`src/rtl/mux32_3in.sv`:
```
// 3-way operand-forwarding selector with a registered copy of the result.
// MUX32_3IN_SEL_ERR_EN adds a sticky flag for the illegal select code 2'b11.
module mux32_3in #(
  parameter int unsigned      WIDTH     = 32,
  parameter logic [WIDTH-1:0] ILL_VALUE = '0
) (
  input  logic             clk,
  input  logic             rst,
  input  logic [WIDTH-1:0] input1,
  input  logic [WIDTH-1:0] input2,
  input  logic [WIDTH-1:0] input3,
  input  logic [1:0]       op,
  output logic [WIDTH-1:0] out,
  output logic [WIDTH-1:0] out_q,
  output logic             sel_err
);

  logic [WIDTH-1:0] out_q_q;
  logic [WIDTH-1:0] out_q_d;

  // A select containing X/Z falls through to the default arm.
  always_comb begin
    out = ILL_VALUE;
    case (op)
      2'b00:   out = input1;
      2'b01:   out = input2;
      2'b10:   out = input3;
      default: out = ILL_VALUE;
    endcase
  end

  always_comb begin
    out_q_d = out;
  end

  always_ff @(posedge clk or posedge rst) begin
    if (rst) begin
      out_q_q <= '0;
    end else begin
      out_q_q <= out_q_d;
    end
  end

  assign out_q = out_q_q;

`ifdef MUX32_3IN_SEL_ERR_EN
  logic sel_err_q;
  logic sel_err_d;

  always_comb begin
    sel_err_d = sel_err_q | (op == 2'b11);
  end

  always_ff @(posedge clk or posedge rst) begin
    if (rst) begin
      sel_err_q <= 1'b0;
    end else begin
      sel_err_q <= sel_err_d;
    end
  end

  assign sel_err = sel_err_q;
`else
  assign sel_err = 1'b0;
`endif

endmodule

```
`config.mk`:
```
export PLATFORM = asap7
export DESIGN_NAME = mux32_3in
export DESIGN_NICKNAME = d
export VERILOG_FILES = /design/src/rtl/mux32_3in.sv
export SDC_FILE = /design/constraint.sdc
export NUM_CORES = 1
export LEC_CHECK = 0
export ABC_AREA = 1
export BUFFER_PORTS_ARGS = -buffer_cell BUFx2_ASAP7_75t_R
export CORE_AREA = 1 1 10.6 10.8
export CORNER = BC
export CTS_CLUSTER_DIAMETER = 25
export CTS_CLUSTER_SIZE = 14
export DETAILED_ROUTE_END_ITERATION = 10
export DIE_AREA = 0 0 11.6 11.8
export PLACE_DENSITY = 0.77
export SLEW_MARGIN = 10
export SYNTH_ARGS = -nofsm -noshare
export SYNTH_HDL_FRONTEND = slang
export SYNTH_SLANG_ARGS = --single-unit
```
`constraint.sdc`:
```
# times in ps, capacitances in fF
create_clock -name clk -period 175 [get_ports clk]
set_input_delay 26.25 -clock clk [delete_from_list [all_inputs] [get_ports clk]]
set_output_delay 26.25 -clock clk [all_outputs]
set_load 1 [all_outputs]
```
==> results of run 1 <==
## where the power goes
| part | internal [mW] | switching [mW] | total, mW |
|---|---|---|---|
| Clock | 0.0785 | 0.0953 | 0.174 |
| Sequential | 0.235 | 0.00717 | 0.242 |
| Combinational | 0.151 | 0.172 | 0.322 |
| Total | 0.464 | 0.274 | 0.738 |
## repair_timing
item,CTS,global route
resized for setup,0,2
endpoints found under the setup margin,0,2
hold buffers,0,0
## Yosys cell counts (all sizes together)
library cell and number:
NAND2 32, TIEHI 1, NOR2 1, NAND3 96, DFFASRHQN 32, BUF 18
TIELO 1, INV 35
## kinds of logic (layout without fill, tap and decap cells)
group | after synthesis | in the layout
simple gates | 129 | 129
other cells | 2 | 33
buf+inv | 53 | 227
flops | 32 | 32
## layer usage
metal,up-vias,share of wire
M1,1033,-
M2,1460,0.32
M3,220,0.46
M4,86,0.13
M5,0,0.093
M6,0,0
M7,-,0
## worst max-delay path by stage
stage / startpoint / endpoint / slack (ps)
after global placement: op[0] / out[28] / 7
after global routing: op[0] / out[1] / 1
after floorplan: op[0] / out[10] / 44
final: op[1] / out[3] / 5
after CTS: op[0] / out[28] / 5
after detailed placement: op[0] / out[28] / 5
## layout make-up
class                           instances  area, µm²
Clock buffer                            8      0.685
Fill cell                             483       36.2
Inverter                               35       1.59
Multi-Input combinational cell        129       24.0
Sequential cell                        32       12.1
Tap cell                               72       2.10
Tie cell                               33       1.44
Timing Repair Buffer                  184       14.8
## worst max-delay path, delay by kind of cell
family                 cells  cell delay (ps)
AND/OR/NAND/NOR            3               45
buffers and inverters      3               64
==> results.toml, run 1 <==
[run_status]
status = "complete, no violations"

[critical_path]
slowest_stage = "BUFx24"
worstSetupPathType = "in2out"
critPathMaxStageDelay_ps = 29
cp-end-kind = "output pin"
crit_top_cell = "BUFx2"
arrival_ps = 144
worstPathMaxFanout = 12
path_cells = "BUFx2, NOR2x2, BUFx24, NAND2x2, NAND3x2, BUFx2"
cp.required_ps = 149
startpoint_type = "input port"

[floorplan]
fp.dieW_um = 11.6
die_h_um = 11.8
row_count = 36
coreArea_um2 = 92.9
die_area_um2 = 137
initial_core_util = 0.430
io-pin-count = 165

[sta]
worstMarginPinSlew_ps = 78.4
rsz0062_at_grt = "no"
setup_tns_ps = 0
slew-limit-headroom = 0.755
drv_slew = 0
min_period_over_period = 0.971
finalCriticalPeriod_ps = 170
clock.fmax_mhz = 5880
hold_slack_ps = 2.12
finalSetupViolations = 0
setup_ws_ps = 5.02
finalHoldViolCount = 0

[logic_synthesis]
syn_area_um2 = 39.9
netlist_top_cells_area = "DFFASRHQNx1 30%, NAND3x1 26%, NAND3x2 22%"
ys_ff_latch = 32
synth_comb_area_leader = "simple AND/OR/NAND/NOR gates"
netlist.area_leader.share = 0.304
synth_top_cell_by_area = "DFFASRHQNx1"
synth-simple-area-share = 0.601
syn_avg_cell_area_um2 = 0.185
syn_inst = 216
yosys.area_share.adder = 0
yosysSeqAreaShare = 0.304
synth_warnings = 1
synth_xor_area_frac = 0
synth_compound_area_frac = 0
synth_cell_types = 14

[clocking]
post-cts-setup-buffers = 0
clk_path_buf_depth = 2
cts_tree = "done"
root_buffer = "BUFx2"
cts.htree.levels = 2
clkTransAtPathRegs_ps = 26
cts.sink_count = 32
numCtsBuffers = 5

[route]
wl_m2_um = 293
wl_um = 927
drtIter0Drc = 47
drc = 0
drtPass1Iterations = 3
dr_wl_m4_um = 124
routed_via_density = 5.68
wl_m3_um = 423
wl_per_cell_um = 1.88
ant_nets = 0
vias = 2799

[final_layout]
finalNetCount = 520
final_core_util = 0.611
syn_to_final_growth_pct = 42.0
largest_reg_flops = 32
diodes = 0
fin_area_um2 = 56.7
final_cell_mix = "170 x BUFx2, 66 x NAND3x1, 33 x INVx1"
final_cell_count_no_fill = 493
final_common_cell = "BUFx2"
layout-drive-gt1-share = 0.606

[power]
p_leak_nw = 31.8
power.density_nw_per_um2 = 13000
power.total_uw = 738
peakVddDrop_v = 0.00395

[global_route]
m4_usage = 0.0448
grt_pass1_wl_um = 1470
use_m3 = 0.167
grt_max_degree = 33
grt_pass1_vias = 3069
busiest_layer = "M3"
overflow = 0
grt_use_total = 0.0851
grt_util_m2 = 0.167

[flow_run]
drv_cap = 0

[place]
placed_cell_area_um2 = 56.0
post-place-ws_ps = 5.13
dpl.cell_count = 485
dp_hpwl_um = 790
io_buffers = 163
place.gp.congestion = 0.545

[hold_path]
holdPathEnd = "out_q[6]"
hp-class = "in2reg"
whs_path_depth = 3
min_from = "input1[6]"
(Power assumes the default switching activity.)
==> inputs of run 2 (changes only) <==
==> constraint.sdc (replaced) <==
# times in ps, capacitances in fF
create_clock -name clk -period 160 [get_ports clk]
set_input_delay 24 -clock clk [delete_from_list [all_inputs] [get_ports clk]]
set_output_delay 24 -clock clk [all_outputs]
set_load 1 [all_outputs]
==> run 2 against run 1 <==
Effect of this change:
- clock power grew 6%
- non-clock buffer count up 11
- first-iteration DRC count decreased by 23%
- flip-flop and latch count stayed put
==> results.toml, run 2 (synthesis gave the netlist of run 1 again) <==
[sta]
worstMarginPinSlew_ps = 81.1
min_period_over_period = 0.998
slew-limit-headroom = 0.746
rsz0062_at_grt = "yes"
finalCriticalPeriod_ps = 160
clock.fmax_mhz = 6260
finalHoldViolCount = 0
setup_ws_ps = 0.352
finalSetupViolations = 0
drv_slew = 0

[clocking]
cts.sink_count = 32
cts.htree.levels = 2
clk_path_buf_depth = 2
numCtsBuffers = 5
cts_tree = "done"
root_buffer = "BUFx2"
clkTransAtPathRegs_ps = 22

[power]
p_comb_frac = 0.445
power.total_uw = 810
p_int_uw = 513
p_leak_nw = 32.1
p_seq_frac = 0.327
power.density_nw_per_um2 = 14100
switching_share = 0.367
p_clk_frac = 0.228
switching_power_uw = 297
peakVddDrop_v = 0.00544

[critical_path]
cp.required_ps = 136
worstSetupPathType = "in2out"
cp-end-kind = "output pin"
arrival_ps = 136
startpoint_type = "input port"
worstPathMaxFanout = 9

[final_layout]
fin_area_um2 = 57.4
largest_reg_flops = 32
layout-drive-gt1-share = 0.616
final_core_util = 0.617
fillCellCount = 499
final_cell_mix = "170 x BUFx2, 66 x NAND3x1, 33 x INVx1"
final_common_cell = "BUFx2"
finalNetCount = 531
diodes = 0
syn_to_final_growth_pct = 43.6

[floorplan]
initial_core_util = 0.430
die_h_um = 11.8
die_area_um2 = 137
row_count = 36
coreArea_um2 = 92.9
io-pin-count = 165
fp.dieW_um = 11.6

[place]
io_buffers = 163
post-place-ws_ps = 2.04
dp_hpwl_um = 803
place.gp.congestion = 0.562
placed_cell_area_um2 = 56.6

[hold_path]
hp-class = "in2reg"

[run_status]
status = "complete, no violations"

[route]
wl_per_cell_um = 1.86
drc = 0
ant_nets = 0
drtPass1Iterations = 4
wl_um = 935
drtIter0Drc = 36
routed_via_density = 5.58
vias = 2814

[global_route]
grt_use_total = 0.0856
overflow = 0
grt_pass1_wl_um = 1470
grt_max_degree = 33
grt_pass1_vias = 3060

[flow_run]
drv_cap = 0
## run 2: cell types whose count changed in the layout (fill, tap and decap cells not counted)
cell    delta
BUFx24     -1
BUFx3     +14
BUFx6f     -1
BUFx4f     -2
BUFx10     +1
## run 2: critical path: stages
cell and delay [ps]:
BUFx2 21, NOR2x2 16, BUFx6f 20, NAND2x2 12, NAND3x2 15, BUFx2 16
## run 2: path summary, 6_finish.rpt
| check | from | end | slack (ps) | depth (start not counted) |
|---|---|---|---|---|
| max in group asynchronous | rst | out_q[21] | 128 | 3 |
| hold / removal | input1[10] | out_q[10] | 2 | 3 |
| setup / recovery | op[0] | out[21] | 0.4 | 6 |
| min in group asynchronous | rst | out_q[0] | 8 | 3 |
## run 2: power groups by stage
stage | registers (mW) | clock network, mW | logic (mW)
floorplan | 0.271 | 0 | 0.197
global placement | 0.272 | 0 | 0.360
detailed placement | 0.272 | 0 | 0.363
CTS | 0.265 | 0.191 | 0.364
global route | 0.266 | 0.199 | 0.378
finish | 0.265 | 0.184 | 0.361
## run 2: what timing repair did
item,in CTS,in global routing
resized for setup,0,1
setup buffers,0,0
setup endpoints to repair,0,11
hold buffers,0,0
## run 2: layout make-up
| class | count | area, µm² | area share |
|---|---|---|---|
| Inverter | 35 | 1.59 | 0.0277 |
| Clock buffer | 8 | 0.685 | 0.0119 |
| Timing Repair Buffer | 195 | 15.4 | 0.268 |
| Multi-Input combinational cell | 129 | 24.0 | 0.419 |
| Sequential cell | 32 | 12.1 | 0.211 |
| Tap cell | 72 | 2.10 | 0.0366 |
| Tie cell | 33 | 1.44 | 0.0252 |
## run 2: routing by layer
layer	vias to the layer above	global-route usage	routed length, µm
M3	217	0.168	433
M7	-	0	0
M1	1055	-	-
M2	1453	0.179	314
M5	0	0.0383	77
M6	0	0	0
M4	89	0.0372	109
## run 2: metrics by stage
| step | hold WS (ps) | std cells | setup TNS (ps) |
|---|---|---|---|
| global placement | 43.9 | 496 | 0 |
| detailed placement | 44.1 | 496 | 0 |
| floorplan | 29.7 | 247 | 0 |
| CTS | 1.14 | 504 | 0 |
| global route | 0.203 | 504 | -11.3 |
| finish | 2.00 | 504 | 0 |
==> inputs of run 3 (changes only) <==
--- a/config.mk
+++ b/config.mk
@@ -13,8 +13,7 @@
 export CTS_CLUSTER_SIZE = 14
 export DETAILED_ROUTE_END_ITERATION = 10
 export DIE_AREA = 0 0 11.6 11.8
-export PLACE_DENSITY = 0.77
-export SLEW_MARGIN = 10
+export PLACE_DENSITY_LB_ADDON = 0.3
 export SYNTH_ARGS = -nofsm -noshare
 export SYNTH_HDL_FRONTEND = slang
 export SYNTH_SLANG_ARGS = --single-unit
==> run 3 against run 2 <==
Effect of this change:
- via count up 1.7%
- sequential power about the same
- clock power up 14%
- die area unchanged
==> results.toml, run 3 (synthesis gave the netlist of run 1 again) <==
[run_status]
status = "complete, no violations"

[clocking]
clkTransAtPathRegs_ps = 25
cts_tree = "done"
root_buffer = "BUFx2"
numCtsBuffers = 5
clk_path_buf_depth = 2
cts.htree.levels = 2
cts.sink_count = 32

[final_layout]
largest_reg_flops = 32
final_core_util = 0.628
fillCellCount = 493
final_cell_mix = "187 x BUFx2, 66 x NAND3x1, 33 x INVx1"
diodes = 0
layout-drive-gt1-share = 0.626
syn_to_final_growth_pct = 46.1
regArea_um2 = 12.1
final_common_cell = "BUFx2"
multi_input_area_um2 = 24.0
finalNetCount = 543

[route]
ant_nets = 0
wl_m2_um = 305
drc = 0
drtPass1Iterations = 2
routed_via_density = 5.54
wl_per_cell_um = 1.81
wl_um = 936
vias = 2861
dr_wl_m4_um = 107
drtIter0Drc = 28
wl_m3_um = 432

[sta]
worstMarginPinSlew_ps = 49.0
rsz0062_at_grt = "no"
setup_tns_ps = 0
finalHoldViolCount = 0
slew-limit-headroom = 0.847
drv_slew = 0
clock.fmax_mhz = 6600
hold_slack_ps = 0.427
finalCriticalPeriod_ps = 152
min_period_over_period = 0.947
finalSetupViolations = 0

[critical_path]
worstSetupPathType = "in2out"
cp-end-kind = "output pin"
arrival_ps = 128
cp.required_ps = 136
worstPathMaxFanout = 7
crit_start = "op[0]"
startpoint_type = "input port"
cp-endpoint = "out[20]"

[place]
place.gp.congestion = 0.548
dp_hpwl_um = 784
io_buffers = 163

[power]
switching_power_uw = 306
peakVddDrop_v = 0.00421
power.total_uw = 838
p_int_uw = 531
p_seq_frac = 0.316
p_comb_frac = 0.434
p_leak_nw = 32.8
p_clk_frac = 0.250
power.density_nw_per_um2 = 14400
switching_share = 0.366

[global_route]
grt_pass1_vias = 3047
grt_max_degree = 18
overflow = 0
grt_use_total = 0.0860
grt_pass1_wl_um = 1480

[floorplan]
die_h_um = 11.8
coreArea_um2 = 92.9
die_area_um2 = 137
row_count = 36
initial_core_util = 0.430
io-pin-count = 165
fp.dieW_um = 11.6

[flow_run]
drv_cap = 0

[hold_path]
hp-class = "in2async"
==> run 3: worst min path at each step <==
| stage | startpoint | endpoint | slack (ps) | cells past startpoint |
|---|---|---|---|---|
| after global placement | input1[8] | out_q[8] | 44 | 3 |
| after detailed placement | input1[24] | out_q[24] | 44 | 3 |
| after floorplan | input1[10] | out_q[10] | 30 | 2 |
| after CTS | input1[12] | out_q[12] | 0.004 | 3 |
| after global routing | input1[22] | out_q[22] | 0.1 | 3 |
| final | rst | out_q[20] | 0.4 | 3 |
==> run 3: what timing repair did <==
action | CTS | global route
hold buffers | 3 | 18
gates resized for setup | 0 | 2
setup buffers | 0 | 0
setup endpoints to repair | 0 | 7
endpoints found under the hold margin | 3 | 18
==> run 3: area by class of cell <==
class | count | share of cell area
multi-input cells | 129 | 0.412
inverters | 35 | 0.0272
clock inverters | 1 | 0.00125
tie cells | 33 | 0.0247
repair buffers | 207 | 0.279
well taps | 72 | 0.0360
clock buffers | 7 | 0.0122
flip-flops and latches | 32 | 0.208
==> run 3: power groups by stage <==
| stage | clock network (mW) | logic [mW] | registers (mW) |
|---|---|---|---|
| after detailed placement | 0 | 0.354 | 0.272 |
| after global routing | 0.223 | 0.381 | 0.266 |
| final | 0.209 | 0.363 | 0.265 |
| after floorplan | 0 | 0.197 | 0.271 |
| after global placement | 0 | 0.352 | 0.271 |
| after CTS | 0.214 | 0.357 | 0.265 |
==> run 3: stage by stage <==
stage / instance area [µm²] / std cells / setup WS [ps]
2_1_floorplan: 41.3 / 247 / 33.6
3_3_place_gp: 56.0 / 487 / 4.58
3_5_place_dp: 56.0 / 487 / 4.05
4_1_cts: 57.0 / 498 / 4.00
5_1_grt: 58.3 / 516 / 3.16
6_report: 58.3 / 516 / 8.44
==> run 3: worst max-delay path, cell delays in order <==
cell and delay, ps:
BUFx3 16, NOR2x2 19, BUFx6f 24, NAND2x2 10
NAND3x2 14, BUFx2 15
==> run 3: layer usage <==
layer / up-vias / share of wire / GRT usage
M1: 1079 / - / -
M5: 0 / 0.097 / 0.0503
M4: 94 / 0.11 / 0.0395
M6: 0 / 0 / 0
M2: 1485 / 0.33 / 0.170
M3: 203 / 0.46 / 0.166
M7: - / 0 / 0
